File: config.mk
export PLATFORM = asap7
export DESIGN_NAME = sum_acc4
export DESIGN_NICKNAME = d
export VERILOG_FILES = /design/src/rtl/sum_acc4_pkg.sv /design/src/rtl/sum_acc4_sample_counter.sv /design/src/rtl/sum_acc4.sv
export SDC_FILE = /design/constraint.sdc
export NUM_CORES = 1
export LEC_CHECK = 0
export BUFFER_PORTS_ARGS = -buffer_cell BUFx2_ASAP7_75t_R
export CAP_MARGIN = 20
export CORE_UTILIZATION = 56
export CORNER = WC
export CTS_BUF_LIST = BUFx8_ASAP7_75t_R
export CTS_CLUSTER_DIAMETER = 8
export CTS_CLUSTER_SIZE = 28
export DETAILED_ROUTE_END_ITERATION = 6
export PLACE_DENSITY_LB_ADDON = 0.15
export REMOVE_ABC_BUFFERS = 1
export SLEW_MARGIN = 0
export SYNTH_ARGS = -nofsm -noshare
export SYNTH_HDL_FRONTEND = slang
export SYNTH_SLANG_ARGS = --single-unit
File: constraint.sdc
# times in ps, capacitances in fF
create_clock -name clk -period 530 [get_ports clk]
set_input_delay 53 -clock clk [delete_from_list [all_inputs] [get_ports clk]]
set_output_delay 53 -clock clk [all_outputs]
set_load 1 [all_outputs]
File: src/rtl/sum_acc4_pkg.sv
// sum_acc_pkg: shared FSM state type and default widths for the adder/accumulator pair
package sum_acc_pkg;
  typedef enum logic [1:0] {IDLE, ACC, DONE} state_t;
  localparam int DEF_DATA_W = 4;
  localparam int DEF_ACC_W = 8;
  localparam int DEF_COUNT = 4;
endpackage

File: src/rtl/sum_acc4_sample_counter.sv
// sample_counter: up-counter with clear/enable; tc flags the enabled final count
module sample_counter #(
  parameter int COUNT = 4,
  parameter int W = $clog2(COUNT + 1)
) (
  input  logic clk,
  input  logic rst_n,
  input  logic clr,
  input  logic en,
  output logic tc
);
  logic [W-1:0] cnt;
  always_comb tc = en && (cnt == W'(COUNT - 1));
  always_ff @(posedge clk or negedge rst_n)
    if (!rst_n) cnt <= '0;
    else if (clr) cnt <= '0;
    else if (en) cnt <= cnt + W'(1);
endmodule

File: src/rtl/sum_acc4.sv
// sum_acc4: accumulates COUNT adder samples per block and hands the total downstream
module sum_acc4
  import sum_acc_pkg::*;
#(
  parameter int DATA_W = DEF_DATA_W,
  parameter int ACC_W = DEF_ACC_W,
  parameter int COUNT = DEF_COUNT
) (
  input  logic              clk,
  input  logic              rst_n,
  input  logic              start,
  input  logic              in_valid,
  input  logic [DATA_W-1:0] in_data,
  output logic              in_ready,
  output logic              out_valid,
  input  logic              out_ready,
  output logic [ACC_W-1:0]  acc_out,
  output logic              ovf,
  output logic              busy
);
  state_t state, next;
  logic [ACC_W-1:0] acc;
  logic [ACC_W:0] sum;
  logic accept, clr, tc;
  always_comb begin
    in_ready = state == ACC;
    out_valid = state == DONE;
    busy = state != IDLE;
    acc_out = acc;
    accept = in_valid && in_ready;
    clr = state == IDLE && start;
    sum = {1'b0, acc} + (ACC_W + 1)'(in_data);
    next = state == IDLE ? (start ? ACC : IDLE) :
           state == ACC  ? (tc ? DONE : ACC) :
                           (out_ready ? IDLE : DONE);
  end
  sample_counter #(.COUNT(COUNT)) u_cnt (
    .clk(clk),
    .rst_n(rst_n),
    .clr(clr),
    .en(accept),
    .tc(tc)
  );
  always_ff @(posedge clk or negedge rst_n)
    if (!rst_n) begin
      state <= IDLE;
      acc <= '0;
      ovf <= 1'b0;
    end else begin
      state <= next;
      if (clr) begin
        acc <= '0;
        ovf <= 1'b0;
      end else if (accept) begin
        acc <= sum[ACC_W-1:0];
        if (sum[ACC_W]) ovf <= 1'b1;
      end
    end
endmodule

# Yosys cells after proc, flatten, opt, wreduce, memory -nomap -nowiden
# Cells that the tools add are included.
# W data, S select, Z words.
[totals]
in_bits = 9
latch_bits = 0
memories = 0
wordCells = 29
output_inout_bits = 12
register_bits = 14
ram_bits = 0
mem_bits_ro = 0
[op_classes]
n_reduce_logical = 8
shifts = 0
muxes = 12
eq_ne = 3
bitwise_logic = 0
div = 0
add_sub_neg = 2
n_lt_le_gt_ge = 0
n_mul = 0
[ops]
columns = ["cell", "n"]
rows = [
  ["$mux W8", 2],
  ["$add A8 B4 Y9", 1],
  ["$mux W2", 4],
  ["$mux W3", 2],
  ["$reduce_bool A2 Y1", 3],
  ["$mux W1", 4],
  ["$add A3 B1 Y3 const B", 1],
  ["$eq A3 B2 Y1 const B", 1],
  ["$logic_and A1 B1 Y1", 3],
  ["$eq A2 B1 Y1 const B", 1],
  ["$eq A2 B2 Y1 const B", 1],
  ["$logic_not A2 Y1", 1],
  ["$reduce_and A2 Y1", 1],
]

# Depth between registers and ports, before layout
# Gate-level depths: netlist of the first run.
[depth]
word_depth = 6
depth_mapped = 7
ltp_nobuf = 7

# Hierarchy
# A second synthesis of the first run with hierarchy kept.
[unflattened]
cells_unflattened = 97
area_unflattened_um2 = 12.655
[modules_own_cells]
columns = ["mod", "cells_per_inst", "instances", "seq_area_each_um2", "area_each_um2"]
rows = [
  ["sum_acc4", 80, 1, 4.170, 10.308],
  ["sample_counter", 17, 1, 1.137, 2.347],
]

# Least setup slack after synthesis of the first run
# OpenSTA, ideal clock, no wires.
[synth_path]
path_type = "flip-flop to flip-flop"
from = "register acc[0], in the netlist acc_out[0]"
to = "register acc[7], in the netlist acc_out[7]"
n_path_buf = 0
arrival_time_ps = 383.6
setup_time_ps = 33.9
path_stages_with_launch = 8
t_required_ps = 496.1
setup_slack_ps = 112.5
synth_period_minus_slack_ps = 417.5
cell_sequence = "DFFASRHQNx1 -> INVx1 -> AND2x2 -> FAx1 -> OA22x2 -> AOI221x1 -> AND5x1 -> AO21x2"
[synth_between]
elab_chain_len = 3
[synth_lines]
columns = ["item", "line_no", "rtl"]
rows = [
  ["from (decl)", "sum_acc4.sv:22", "logic [ACC_W-1:0] acc;"],
  ["from (signal assigned)", "sum_acc4.sv:55", "acc <= sum[ACC_W-1:0];"],
  ["$add A8 B4 Y9", "sum_acc4.sv:32", "sum = {1'b0, acc} + (ACC_W + 1)'(in_data);"],
  ["$mux W8", "sum_acc4.sv:54", "end else if (accept) begin"],
  ["$mux W8", "sum_acc4.sv:51", "if (clr) begin"],
]
# Every way passes these cells. The select of a mux whose other input is x is not followed.
# A chain may end at the register's enable or synchronous reset.

# Worst setup path in the final report of the first run
# Ends and elaborated chain as after synthesis.

==> results of run 1 <==
==> logic make-up after synthesis <==
kind of cell	Yosys count
AOI/OAI and AO/OA	23
and+or+nand+nor	30
adders and majority gates	1
DFF	14
other	1
buffers and inverters	20
xor gates and xnor gates	4
==> sequential cells by signal, summed over array words and instances, names as in the netlist <==
signal and count:
acc_out 8, ovf 1, state 2, u_cnt.cnt 3
==> synthesized netlist by cell type <==
cell type and n:
AO21x1 7, OA211x2 2, AND4x1 2, AND3x1 6, INVx2 1, XOR2x2 1, AO221x1 2, AO32x1 1
OA22x2 1, BUFx6f 1, OR4x1 1, XNOR2x2 3, BUFx2 1, INVx1 17, AND5x1 2, AND2x2 7
OR3x2 1, OA21x2 1, AOI21x1 1, NOR2x1 3, DFFASRHQNx1 14, OAI21x1 4, AO21x2 1, FAx1 1
OR2x2 2, AO22x2 1, AOI221x1 1, TIEHIx1 1, NAND2x1 3, OR3x1 3, AO22x1 1
==> critical path: cells and delay by family, from the launching register on <==
| family | cells | cell delay (ps) |
|---|---|---|
| buffers and inverters | 1 | 34 |
| flip-flops | 1 | 94 |
| AO/OA/AOI/OAI | 3 | 134 |
| AND/OR/NAND/NOR | 2 | 110 |
| adder cells (fa/ha/maj) | 1 | 38 |
==> final timing paths <==
kind                       depth (start not counted)  slack (ps)          to
max                                                7          89  acc_out[7]
min                                                2           4    state[1]
max reg2reg                                        7          89  acc_out[7]
min reg2reg                                        2         105         ovf
max in group asynchronous                          2         485    state[1]
min in group asynchronous                          2          21  acc_out[3]
==> power breakdown <==
| part | internal, mW | total [mW] | switching, mW |
|---|---|---|---|
| Sequential | 0.0341 | 0.0436 | 0.00956 |
| Clock | 0.0150 | 0.0227 | 0.00766 |
| Combinational | 0.0344 | 0.0651 | 0.0305 |
==> area by class of cell <==
type,instances,area (sq um),area share (%)
Clock buffer,3,0.525,3.28
Inverter,18,0.802,5.00
Multi-Input combinational cell,58,6.25,39.0
Sequential cell,14,5.31,33.1
Tap cell,34,0.991,6.19
Tie cell,14,0.612,3.82
Timing Repair Buffer,21,1.53,9.55
==> metrics by stage <==
step | util, % | worst slack [ps]
after floorplan | - | 113
after global placement | 71.5 | 107
after detailed placement | 71.5 | 94.5
after CTS | 74.3 | 92.9
after global routing | 74.3 | 75.5
final | 74.3 | 89.1
==> metal layers <==
| metal | routed length [um] | up-vias |
|---|---|---|
| M1 | - | 370 |
| M2 | 73 | 522 |
| M3 | 119 | 66 |
| M4 | 24 | 21 |
| M5 | 14 | 0 |
| M6 | 0 | 0 |
| M7 | 0 | - |
==> impl_metrics.prom, run 1 <==
# TYPE chip_impl_metric gauge
chip_impl_metric{name="yosys.area_share.simple",unit="%"} 21.7
chip_impl_metric{name="netlist.area_leader.share",unit="%"} 42.0
chip_impl_metric{name="synth-compound-area-share",unit="%"} 21.1
chip_impl_metric{name="syn-mean-instance-area",unit="sq um"} 0.136
chip_impl_metric{name="num-fill-cells",unit=""} 133
chip_impl_info{name="largest_family_of_logic_cells_by_synthesized_area",value="simple AND/OR/NAND/NOR gates"} 1
chip_impl_info{name="rsz_0062_raised_after_global_routing",value="false"} 1
chip_impl_metric{name="worst_skew_pair.late_latency",unit="ps"} 61
chip_impl_metric{name="floorplan.core_area",unit="sq um"} 21.6
chip_impl_metric{name="global_route_track_usage_on_m4",unit="%"} 2.31
chip_impl_metric{name="drt.antenna.violating_nets",unit=""} 0
chip_impl_metric{name="final_cell_count_no_fill",unit=""} 162
chip_impl_metric{name="floorplan.die.height",unit="um"} 6.75
chip_impl_metric{name="global_route_total_overflow",unit=""} 0
chip_impl_metric{name="setup_total_negative_slack",unit="ps"} 0
chip_impl_metric{name="grt_max_degree",unit=""} 15
chip_impl_metric{name="ys_warnings",unit=""} 1
chip_impl_metric{name="route.detailed.drc",unit=""} 0
chip_impl_metric{name="m3_usage",unit="%"} 14.6
chip_impl_metric{name="postCtsSetupRepairBufs",unit=""} 0
chip_impl_metric{name="antenna_cells_inserted",unit=""} 0
chip_impl_metric{name="final_nets",unit=""} 140
chip_impl_metric{name="cts_resized",unit=""} 0
chip_impl_info{name="busiest_layer",value="M3"} 1
chip_impl_info{name="post_synth_main_area_contributors",value="DFFASRHQNx1 (42%), INVx1 (5.9%), AND2x2 (4.8%), AO21x1 (4.8%), AND3x1 (4.2%)"} 1
chip_impl_metric{name="report.final.setup_viol",unit=""} 0
chip_impl_metric{name="drt-pass1-iter-count",unit=""} 2
chip_impl_metric{name="cts_hold_repair.buffers",unit=""} 1
chip_impl_metric{name="timing_hold_violations_final",unit=""} 0
chip_impl_info{name="mostFrequentLayoutCells",value="BUFx2 (21), INVx1 (17), DFFASRHQNx1 (14), TIEHIx1 (14)"} 1
chip_impl_metric{name="clock_skews",unit="ps"} 2.11
chip_impl_metric{name="drt_iter0_markers",unit=""} 55
chip_impl_metric{name="place.port_buffers",unit=""} 20
chip_impl_metric{name="maxClockFrequency",unit="MHz"} 2270
chip_impl_info{name="worst_setup_path_end_kind",value="flip-flop"} 1
chip_impl_info{name="worstPathCellList",value="INVx1, AND2x2, FAx1, OA22x2, AOI221x1, AND5x1, AO21x2"} 1
chip_impl_info{name="crit_start",value="acc_out[0]"} 1
chip_impl_metric{name="worst_ir_drop_vdd",unit="uV"} 3850
chip_impl_metric{name="hpwl",unit="um"} 184
chip_impl_metric{name="number_of_buffers_added_by_the_clock_tree_synthesis_step",unit=""} 3
chip_impl_metric{name="critical_path_required",unit="ps"} 561
chip_impl_metric{name="via_count_of_the_first_global_routing_pass",unit=""} 1013
chip_impl_metric{name="gr-usage-all-layers",unit="%"} 6.97
chip_impl_metric{name="hold-worst-slack",unit="ps"} 3.59
chip_impl_metric{name="final_cell_area",unit="sq um"} 16.0
chip_impl_metric{name="power.density_cell_area",unit="nW/um^2"} 8200
chip_impl_metric{name="globalRoutem2Util",unit="%"} 14.3
chip_impl_metric{name="post_synthesis_share_of_cell_area_spent_on_full_adders_half_adders_and_majority_gates",unit="%"} 1.62
chip_impl_metric{name="wire_length_per_cell_after_detailed_routing",unit="um"} 1.43
chip_impl_metric{name="ys_seq_elements",unit=""} 14
chip_impl_metric{name="design.die.area",unit="sq um"} 45.5
chip_impl_metric{name="ys_seq_area_share",unit="%"} 42.0
chip_impl_metric{name="placedCellCount",unit=""} 158
chip_impl_metric{name="top_level_i_o_count",unit=""} 21
chip_impl_metric{name="worst_slew_margin_rel",unit="%"} 68.0
chip_impl_info{name="critical_path.startpoint_type",value="flip-flop"} 1
chip_impl_metric{name="die-width",unit="um"} 6.75
chip_impl_info{name="cpMaxStageDelayCell",value="DFFASRHQNx1"} 1
chip_impl_metric{name="wire_length_of_the_first_global_routing_pass",unit="um"} 400
chip_impl_metric{name="clock-sinks",unit=""} 14
chip_impl_info{name="timing.hold.worst.class",value="in2reg"} 1
chip_impl_info{name="setup.worst_path.class",value="reg2reg"} 1
chip_impl_metric{name="cts.path.max_buffers",unit=""} 2
chip_impl_metric{name="distinct_cell_type_count_of_the_synthesized_netlist",unit=""} 31
chip_impl_metric{name="netlist_instances",unit=""} 93
chip_impl_metric{name="num_rows",unit=""} 17
chip_impl_metric{name="synth_xor_xnor_area_share",unit="%"} 5.08
chip_impl_info{name="status",value="completed"} 1
chip_impl_metric{name="avgViaCountPerCell",unit=""} 6.04
chip_impl_metric{name="timing.critical_path.fanout_max",unit=""} 5
chip_impl_info{name="launch_instance_of_the_worst_register_to_register_path",value="acc_out[0]"} 1
chip_impl_metric{name="min_period",unit="ps"} 441
chip_impl_metric{name="netlist_area",unit="sq um"} 12.6
chip_impl_metric{name="worst_setup_hold_path_clk_slew",unit="ps"} 18
chip_impl_info{name="root_buffer",value="BUFx8"} 1
chip_impl_metric{name="postRouteWirelength",unit="um"} 231
chip_impl_metric{name="total_power",unit="mW"} 0.131
chip_impl_metric{name="globalplace.congestion",unit=""} 0.504
chip_impl_metric{name="timing_worst_slew_pin_value",unit="ps"} 102
chip_impl_metric{name="number_of_vias_after_detailed_routing",unit=""} 979
chip_impl_info{name="synth_largest_area_cell",value="DFFASRHQNx1"} 1
chip_impl_metric{name="drive_gt1_share",unit="%"} 35.2
chip_impl_info{name="hp-start",value="out_ready"} 1
chip_impl_metric{name="layout_worst_path_cycle_share",unit="%"} 83.2
chip_impl_metric{name="initial_standard_cell_utilization_of_the_core",unit="%"} 58.6
chip_impl_metric{name="final_number_of_max_transition_violations",unit=""} 0
chip_impl_metric{name="placed_cell_area",unit="sq um"} 15.4
chip_impl_metric{name="delay_of_the_slowest_cell_on_the_worst_path",unit="ps"} 94
chip_impl_metric{name="clock_tree.htree_level_count",unit=""} 1
chip_impl_metric{name="arrival",unit="ps"} 472
chip_impl_metric{name="leak",unit="nW"} 153
chip_impl_metric{name="cap_violations",unit=""} 0
chip_impl_info{name="layout_commonest_cell",value="BUFx2"} 1
chip_impl_info{name="tritoncts",value="done"} 1
chip_impl_metric{name="flow.area_growth_from_synthesis",unit="%"} 26.9
Power figures use the tool's default switching activity.
==> run 2, diff against run 1 <==
--- a/config.mk
+++ b/config.mk
@@ -5,9 +5,11 @@
 export SDC_FILE = /design/constraint.sdc
 export NUM_CORES = 1
 export LEC_CHECK = 0
+export ABC_AREA = 1
 export BUFFER_PORTS_ARGS = -buffer_cell BUFx2_ASAP7_75t_R
 export CAP_MARGIN = 20
-export CORE_UTILIZATION = 56
+export CORE_ASPECT_RATIO = 0.7
+export CORE_UTILIZATION = 51
 export CORNER = WC
 export CTS_BUF_LIST = BUFx8_ASAP7_75t_R
 export CTS_CLUSTER_DIAMETER = 8
==> constraint.sdc (replaced) <==
# times in ps, capacitances in fF
create_clock -name clk -period 395 [get_ports clk]
set_input_delay 39.5 -clock clk [delete_from_list [all_inputs] [get_ports clk]]
set_output_delay 39.5 -clock clk [all_outputs]
set_load 1 [all_outputs]
==> run 2 against run 1 <==
- non-clock buffer count up 5
- die area increased by 17%
- final area is 12% higher
- via count up 6.6%
- power rose by 55%
- worst hold slack better by 3.5 ps
- utilization shrank 8.0 points
- setup slack worse by 66 ps
- wire length is 7.8% higher
- flip-flop and latch count unchanged
- critical endpoint is now acc_out[6]
- highest routed layer unchanged
==> impl_metrics.prom, run 2 <==
# TYPE chip_impl_metric gauge
chip_impl_metric{name="grt_max_degree",unit=""} 15
chip_impl_metric{name="num-fill-cells",unit=""} 157
chip_impl_metric{name="floorplan.core_area",unit="sq um"} 27.1
chip_impl_metric{name="netlist_instances",unit=""} 111
chip_impl_metric{name="top_level_i_o_count",unit=""} 21
chip_impl_metric{name="m4_wirelength",unit="um"} 28
chip_impl_metric{name="clock_tree.htree_level_count",unit=""} 1
chip_impl_metric{name="leak",unit="nW"} 173
chip_impl_metric{name="postRouteWirelength",unit="um"} 249
chip_impl_metric{name="initial_standard_cell_utilization_of_the_core",unit="%"} 52.6
chip_impl_metric{name="drt_iter0_markers",unit=""} 6
chip_impl_info{name="synth_top_flop_cell",value="DFFASRHQNx1"} 1
chip_impl_metric{name="num_rows",unit=""} 16
chip_impl_metric{name="cap_violations",unit=""} 0
chip_impl_metric{name="power.density_cell_area",unit="nW/um^2"} 11300
chip_impl_metric{name="drive_gt1_share",unit="%"} 31.3
chip_impl_metric{name="maxClockFrequency",unit="MHz"} 2690
chip_impl_metric{name="antenna_cells_inserted",unit=""} 0
chip_impl_metric{name="hpwl",unit="um"} 209
chip_impl_metric{name="ys_warnings",unit=""} 1
chip_impl_metric{name="timing.critical_path.fanout_max",unit=""} 3
chip_impl_metric{name="layout_worst_path_cycle_share",unit="%"} 94.2
chip_impl_metric{name="ys_seq_elements",unit=""} 14
chip_impl_metric{name="timing_worst_slew_pin_value",unit="ps"} 114
chip_impl_metric{name="worst_setup_hold_path_clk_slew",unit="ps"} 19
chip_impl_info{name="post_synth_main_area_contributors",value="DFFASRHQNx1 (37%), NOR2x1 (7.4%), AOI21x1 (6.6%), NAND2x1 (6.1%), OAI21x1 (5.7%)"} 1
chip_impl_metric{name="clock-sinks",unit=""} 14
chip_impl_metric{name="wire_length_of_the_first_global_routing_pass",unit="um"} 425
chip_impl_metric{name="worst_ir_drop_vdd",unit="uV"} 2620
chip_impl_info{name="mostFrequentLayoutCells",value="BUFx2 (26), INVx1 (17), DFFASRHQNx1 (14), TIEHIx1 (14), NOR2x1 (12)"} 1
chip_impl_metric{name="gr-usage-all-layers",unit="%"} 6.45
chip_impl_metric{name="number_of_vias_after_detailed_routing",unit=""} 1044
chip_impl_info{name="critical_path.startpoint_type",value="flip-flop"} 1
chip_impl_info{name="synth.most_common_cell",value="INVx1"} 1
chip_impl_metric{name="netlist_area",unit="sq um"} 14.2
chip_impl_metric{name="flow.area_growth_from_synthesis",unit="%"} 26.0
chip_impl_metric{name="ys_seq_area_share",unit="%"} 37.3
chip_impl_metric{name="syn-mean-instance-area",unit="sq um"} 0.128
chip_impl_metric{name="arrival",unit="ps"} 403
chip_impl_info{name="setup.worst_path.class",value="reg2reg"} 1
chip_impl_metric{name="hold-worst-slack",unit="ps"} 7.08
chip_impl_metric{name="final_number_of_max_transition_violations",unit=""} 0
chip_impl_info{name="timing.hold.worst.class",value="in2async"} 1
chip_impl_metric{name="largest_register_ff_count",unit=""} 8
chip_impl_metric{name="routed_length_on_m3",unit="um"} 115
chip_impl_metric{name="die-width",unit="um"} 8.32
chip_impl_metric{name="global_route_total_overflow",unit=""} 0
chip_impl_info{name="tritoncts",value="done"} 1
chip_impl_metric{name="drt.antenna.violating_nets",unit=""} 0
chip_impl_metric{name="final_nets",unit=""} 161
chip_impl_metric{name="final_cell_area",unit="sq um"} 17.9
chip_impl_metric{name="cts.path.max_buffers",unit=""} 2
chip_impl_metric{name="place.port_buffers",unit=""} 20
chip_impl_metric{name="timing_hold_violations_final",unit=""} 0
chip_impl_metric{name="drt-pass1-iter-count",unit=""} 3
chip_impl_info{name="layout_commonest_cell",value="BUFx2"} 1
chip_impl_info{name="rsz_0062_raised_after_global_routing",value="false"} 1
chip_impl_metric{name="setup_total_negative_slack",unit="ps"} 0
chip_impl_metric{name="postCtsSetupRepairBufs",unit=""} 0
chip_impl_metric{name="detail_route.wirelength.m2",unit="um"} 93
chip_impl_metric{name="route.detailed.drc",unit=""} 0
chip_impl_info{name="synth_largest_area_cell",value="DFFASRHQNx1"} 1
chip_impl_metric{name="number_of_buffers_added_by_the_clock_tree_synthesis_step",unit=""} 3
chip_impl_info{name="root_buffer",value="BUFx8"} 1
chip_impl_metric{name="netlist.area_leader.share",unit="%"} 37.3
chip_impl_info{name="netlist_top_cells_count",value="INVx1 (18), DFFASRHQNx1 (14), NOR2x1 (12)"} 1
chip_impl_metric{name="via_count_of_the_first_global_routing_pass",unit=""} 988
chip_impl_metric{name="clock_skews",unit="ps"} 1.78
chip_impl_info{name="worst_setup_path_end_kind",value="flip-flop"} 1
chip_impl_metric{name="total_power",unit="mW"} 0.204
chip_impl_metric{name="min_period",unit="ps"} 372
chip_impl_metric{name="floorplan.die.height",unit="um"} 6.42
chip_impl_metric{name="avgViaCountPerCell",unit=""} 5.74
chip_impl_metric{name="critical_path_required",unit="ps"} 426
chip_impl_metric{name="placed_cell_area",unit="sq um"} 17.2
chip_impl_metric{name="report.final.setup_viol",unit=""} 0
chip_impl_metric{name="worst_skew_pair.late_latency",unit="ps"} 61
chip_impl_info{name="status",value="completed"} 1
chip_impl_metric{name="worst_slew_margin_rel",unit="%"} 64.2
chip_impl_metric{name="distinct_cell_type_count_of_the_synthesized_netlist",unit=""} 25
chip_impl_metric{name="async_flop_share",unit="%"} 100
chip_impl_metric{name="globalplace.congestion",unit=""} 0.478
chip_impl_metric{name="wire_length_per_cell_after_detailed_routing",unit="um"} 1.37
chip_impl_metric{name="design.die.area",unit="sq um"} 53.4
-- run 2: cell type report --
type | instances | area (sq um) | share of cell area [%]
tie cells | 14 | 0.612 | 3.41
clock buffers | 4 | 0.700 | 3.90
well taps | 32 | 0.933 | 5.20
repair buffers | 26 | 1.90 | 10.6
inverters | 23 | 1.11 | 6.17
multi-input cells | 69 | 7.39 | 41.2
flip-flops and latches | 14 | 5.31 | 29.6
-- run 2: logic make-up after synthesis --
group	share of synthesized area, %
other	0.307
buffers and inverters	10.5
AOI/OAI and AO/OA	23.5
and+or+nand+nor	24.7
adders and majority gates	1.43
xor gates and xnor gates	2.25
DFF	37.3
-- run 2: worst paths after layout --
| check | startpoint | to | slack, ps | depth (start not counted) |
|---|---|---|---|---|
| max | acc_out[0] | acc_out[6] | 23 | 10 |
| min | rst_n | state[1] | 7 | 2 |
| max reg2reg | acc_out[0] | acc_out[6] | 23 | 10 |
| min reg2reg | ovf | ovf | 87 | 1 |
| max in group asynchronous | rst_n | u_cnt.cnt[0] | 361 | 2 |
| min in group clk | out_ready | state[1] | 13 | 3 |
-- run 2: critical path: stages, from the launching register on --
cell and delay [ps]:
DFFASRHQNx1 79, INVx1 20, NAND2x1 21, INVx2 18, FAx1 33, INVx1 37
OAI21x1 22, AOI21x1 30, NAND2x1 39, OAI21x1 22, NOR2x1 19
-- run 2: metal layers --
metal,part of all wire (%),vias to the layer above,track usage (%)
M7,0,-,0
M5,4.8,0,2.90
M6,0,0,0
M2,37,558,14.6
M4,11,16,2.99
M1,-,410,-
M3,46,60,11.5
-- run 2: through the flow --
stage	cells	worst slack, ps	util (%)
3_5_place_dp	177	17.6	63.4
4_1_cts	182	18.1	66.3
5_1_grt	182	0.345	66.3
6_report	182	22.8	66.3
3_3_place_gp	177	25.9	63.4
2_1_floorplan	120	16.6	-
-- run 2: report_power, final --
| group | switching [mW] | internal, mW |
|---|---|---|
| clock | 0.0112 | 0.0268 |
| sequential | 0.0117 | 0.0448 |
| combinational | 0.0620 | 0.0470 |
-- run 2: what timing repair did --
| item | in CTS | in global routing |
|---|---|---|
| endpoints found under the hold margin | 14 | 0 |
| hold buffers | 1 | 0 |
| endpoints found under the setup margin | 0 | 3 |
| gates resized for setup | 0 | 1 |
==> run 3, diff against run 2 <==
--- a/config.mk
+++ b/config.mk
@@ -9,7 +9,7 @@
 export BUFFER_PORTS_ARGS = -buffer_cell BUFx2_ASAP7_75t_R
 export CAP_MARGIN = 20
 export CORE_ASPECT_RATIO = 0.7
-export CORE_UTILIZATION = 51
+export CORE_UTILIZATION = 52
 export CORNER = WC
 export CTS_BUF_LIST = BUFx8_ASAP7_75t_R
 export CTS_CLUSTER_DIAMETER = 8
@@ -20,4 +20,6 @@
 export SLEW_MARGIN = 0
 export SYNTH_ARGS = -nofsm -noshare
 export SYNTH_HDL_FRONTEND = slang
+export SYNTH_HIERARCHICAL = 1
+export SYNTH_MINIMUM_KEEP_SIZE = 0
 export SYNTH_SLANG_ARGS = --single-unit
==> run 3 against run 2 <==
- highest routed layer unchanged
- cell count up 1.6%
- register-to-register slack worse by 8 ps
- global-route usage about the same
- clock power up 1%
- critical path type unchanged
- clock-buffer cell count unchanged
- non-clock buffer count up 1
==> impl_metrics.prom, run 3 <==
# TYPE chip_impl_metric gauge
chip_impl_metric{name="netlist_area",unit="sq um"} 14.8
chip_impl_metric{name="timing.critical_path.fanout_max",unit=""} 3
chip_impl_metric{name="layout.area.seq",unit="sq um"} 5.31
chip_impl_metric{name="drive_gt1_share",unit="%"} 35.9
chip_impl_metric{name="routed_length_on_m3",unit="um"} 114
chip_impl_info{name="launch_instance_of_the_worst_register_to_register_path",value="acc_out[0]"} 1
chip_impl_info{name="crit_path_max_delay_family",value="simple AND/OR/NAND/NOR gates"} 1
chip_impl_metric{name="grt_max_degree",unit=""} 15
chip_impl_metric{name="layout.core_utilization",unit="%"} 67.3
chip_impl_metric{name="synth-compound-area-share",unit="%"} 21.4
chip_impl_metric{name="delay_of_the_slowest_cell_on_the_worst_path",unit="ps"} 91
chip_impl_metric{name="gr-usage-all-layers",unit="%"} 6.50
chip_impl_metric{name="number_of_cells_on_the_critical_path",unit=""} 10
chip_impl_metric{name="avgViaCountPerCell",unit=""} 5.57
chip_impl_metric{name="postRouteWirelength",unit="um"} 247
chip_impl_info{name="synth_top_flop_cell",value="DFFASRHQNx1"} 1
chip_impl_metric{name="global_route_track_usage_on_m4",unit="%"} 3.89
chip_impl_info{name="timing.hold.worst.class",value="in2async"} 1
chip_impl_metric{name="global_route_total_overflow",unit=""} 0
chip_impl_metric{name="clock_skews",unit="ps"} 2.16
chip_impl_metric{name="arrival",unit="ps"} 414
chip_impl_info{name="setup.worst_path.class",value="reg2reg"} 1
chip_impl_metric{name="die-width",unit="um"} 8.37
chip_impl_metric{name="drt.antenna.violating_nets",unit=""} 0
chip_impl_metric{name="detail_route.wirelength.m2",unit="um"} 93
chip_impl_info{name="cpMaxStageDelayCell",value="DFFASRHQNx1"} 1
chip_impl_info{name="synth.most_common_cell",value="INVx1"} 1
chip_impl_metric{name="m3_usage",unit="%"} 12.7
chip_impl_metric{name="timing_worst_slew_pin_value",unit="ps"} 105
chip_impl_metric{name="yosys.area_share.simple",unit="%"} 23.8
chip_impl_metric{name="cp.buffers_inverters",unit=""} 3
chip_impl_metric{name="multiInputGateArea",unit="sq um"} 7.28
chip_impl_metric{name="globalRoutem2Util",unit="%"} 13.6
chip_impl_metric{name="min_period",unit="ps"} 380
chip_impl_metric{name="async_flop_share",unit="%"} 100
chip_impl_metric{name="hold-worst-slack",unit="ps"} 9.16
chip_impl_metric{name="worst_ir_drop_vdd",unit="uV"} 2600
chip_impl_info{name="largest_family_of_logic_cells_by_synthesized_area",value="simple AND/OR/NAND/NOR gates"} 1
chip_impl_metric{name="final_number_of_max_transition_violations",unit=""} 0
chip_impl_metric{name="flow.area_growth_from_synthesis",unit="%"} 24.4
chip_impl_metric{name="wire_length_of_the_first_global_routing_pass",unit="um"} 434
chip_impl_metric{name="ys_seq_area_share",unit="%"} 36.0
chip_impl_metric{name="power.density_cell_area",unit="nW/um^2"} 11300
chip_impl_info{name="status",value="completed"} 1
chip_impl_metric{name="report.final.setup_viol",unit=""} 0
chip_impl_metric{name="design.die.area",unit="sq um"} 54.0
chip_impl_info{name="rr_endpoint",value="acc_out[6]"} 1
chip_impl_info{name="root_buffer",value="BUFx8"} 1
chip_impl_metric{name="num_rows",unit=""} 16
chip_impl_metric{name="critical_path_required",unit="ps"} 429
chip_impl_metric{name="largest_register_ff_count",unit=""} 8
chip_impl_info{name="layout_commonest_cell",value="BUFx2"} 1
chip_impl_metric{name="cap_violations",unit=""} 0
chip_impl_info{name="tritoncts",value="done"} 1
chip_impl_metric{name="distinct_cell_type_count_of_the_synthesized_netlist",unit=""} 30
chip_impl_metric{name="m4_wirelength",unit="um"} 31
chip_impl_info{name="worstPathCellList",value="INVx2, NAND2x2, INVx2, FAx1, INVx1, OAI21x1, OAI21x1, NAND3x1, AND2x2, NOR2x1"} 1
chip_impl_metric{name="floorplan.core_area",unit="sq um"} 27.3
chip_impl_info{name="post_synth_main_area_contributors",value="DFFASRHQNx1 (36%), OAI21x1 (8.7%), NOR2x1 (7.1%), INVx1 (5.9%), AOI21x1 (5.5%)"} 1
chip_impl_metric{name="drt-pass1-iter-count",unit=""} 2
chip_impl_metric{name="floorplan.die.height",unit="um"} 6.46
chip_impl_metric{name="final_nets",unit=""} 164
chip_impl_metric{name="layout_worst_path_cycle_share",unit="%"} 96.2
chip_impl_metric{name="globalplace.congestion",unit=""} 0.482
chip_impl_metric{name="r2r_setup_slack",unit="ps"} 15
chip_impl_info{name="synth_largest_area_cell",value="DFFASRHQNx1"} 1
chip_impl_metric{name="top_level_i_o_count",unit=""} 21
chip_impl_metric{name="maxClockFrequency",unit="MHz"} 2630
chip_impl_metric{name="hpwl",unit="um"} 203
chip_impl_metric{name="worst_slew_margin_rel",unit="%"} 67.3
chip_impl_metric{name="route.detailed.drc",unit=""} 0
chip_impl_info{name="critical_path.startpoint_type",value="flip-flop"} 1
chip_impl_metric{name="ff2ff_path_depth",unit=""} 10
chip_impl_metric{name="syn-mean-instance-area",unit="sq um"} 0.128
chip_impl_metric{name="leak",unit="nW"} 177
chip_impl_metric{name="number_of_vias_after_detailed_routing",unit=""} 1031
chip_impl_metric{name="clock_tree.htree_level_count",unit=""} 1
chip_impl_metric{name="netlist.area_leader.share",unit="%"} 36.0
chip_impl_metric{name="ys_seq_elements",unit=""} 14
chip_impl_metric{name="worst_skew_pair.late_latency",unit="ps"} 62
chip_impl_info{name="busiest_layer",value="M2"} 1
chip_impl_metric{name="ys_warnings",unit=""} 33
chip_impl_metric{name="netlist_instances",unit=""} 115
chip_impl_metric{name="post_synthesis_share_of_cell_area_spent_on_full_adders_half_adders_and_majority_gates",unit="%"} 1.38
chip_impl_metric{name="cts.path.max_buffers",unit=""} 2
chip_impl_metric{name="clock-sinks",unit=""} 14
chip_impl_metric{name="timing_hold_violations_final",unit=""} 0
chip_impl_info{name="rsz_0062_raised_after_global_routing",value="false"} 1
chip_impl_metric{name="setup_total_negative_slack",unit="ps"} 0
chip_impl_metric{name="total_power",unit="mW"} 0.208
chip_impl_metric{name="via_count_of_the_first_global_routing_pass",unit=""} 1037
chip_impl_metric{name="place.port_buffers",unit=""} 20
chip_impl_metric{name="synth_xor_xnor_area_share",unit="%"} 2.27
chip_impl_metric{name="number_of_buffers_added_by_the_clock_tree_synthesis_step",unit=""} 3
chip_impl_info{name="worst_setup_path_end_kind",value="flip-flop"} 1
chip_impl_metric{name="wire_length_per_cell_after_detailed_routing",unit="um"} 1.34
chip_impl_metric{name="num-fill-cells",unit=""} 171
chip_impl_metric{name="antenna_cells_inserted",unit=""} 0
chip_impl_info{name="mostFrequentLayoutCells",value="BUFx2 (25), INVx1 (19), DFFASRHQNx1 (14), TIEHIx1 (14), NOR2x1 (12)"} 1
chip_impl_metric{name="drt_iter0_markers",unit=""} 12
chip_impl_metric{name="initial_standard_cell_utilization_of_the_core",unit="%"} 54.1
chip_impl_metric{name="worst_setup_hold_path_clk_slew",unit="ps"} 20
chip_impl_info{name="netlist_top_cells_count",value="INVx1 (20), DFFASRHQNx1 (14), NOR2x1 (12)"} 1
## run 3: cell type report
cell class                      instances  share of cell area [%]
Multi-Input combinational cell         64                    39.6
Sequential cell                        14                    28.9
Timing Repair Buffer                   27                    10.9
Inverter                               30                    8.34
Tap cell                               32                    5.08
Clock buffer                            4                    3.81
Tie cell                               14                    3.34
## run 3: worst reg2reg max path, stage by stage, from the launching register on
cell and delay [ps]:
DFFASRHQNx1 91, INVx2 27, NAND2x2 18, INVx2 17, FAx1 25, INVx1 37
OAI21x1 29, OAI21x1 30, NAND3x1 25, AND2x2 37, NOR2x1 16
## run 3: worst max path at each step
stage / end / slack (ps) / start
3_3_place_gp: acc_out[6] / 12 / acc_out[0]
6_report: acc_out[6] / 15 / acc_out[0]
5_1_grt: acc_out[6] / 2 / acc_out[0]
4_1_cts: acc_out[6] / 1 / acc_out[0]
3_5_place_dp: acc_out[6] / 0.5 / acc_out[0]
2_1_floorplan: acc_out[6] / 6 / acc_out[0]
## run 3: logic make-up (layout without fill, tap and decap cells)
group,after synthesis,after routing
xor+xnor,2,2
buf+inv,35,61
flops,14,14
fa+ha+maj,1,1
simple gates,34,34
other cells,2,14
compound gates,27,27
## run 3: routing by layer
layer	share of wire, %	up-vias
M7	0	-
M6	0	0
M5	3.2	0
M4	13	12
M3	46	60
M2	38	551
M1	-	408
## run 3: timing repair
| action | in CTS | in global routing |
|---|---|---|
| endpoints found under the hold margin | 14 | 0 |
| hold buffers | 1 | 0 |
| setup buffers | 0 | 1 |
| endpoints found under the setup margin | 0 | 1 |
| gates resized for setup | 0 | 2 |
## run 3: through the flow
step	std cells	area (sq um)	setup WS, ps
after floorplan	122	14.7	6.16
final	185	18.4	15.2
after global routing	185	18.4	1.71
after detailed placement	179	17.4	0.493
after CTS	184	18.2	1.27
after global placement	179	17.4	12.1
## run 3: where the power goes
part / total (mW) / internal, mW / switching [mW]
logic: 0.112 / 0.0484 / 0.0636
registers: 0.0576 / 0.0450 / 0.0126
clock network: 0.0385 / 0.0268 / 0.0117
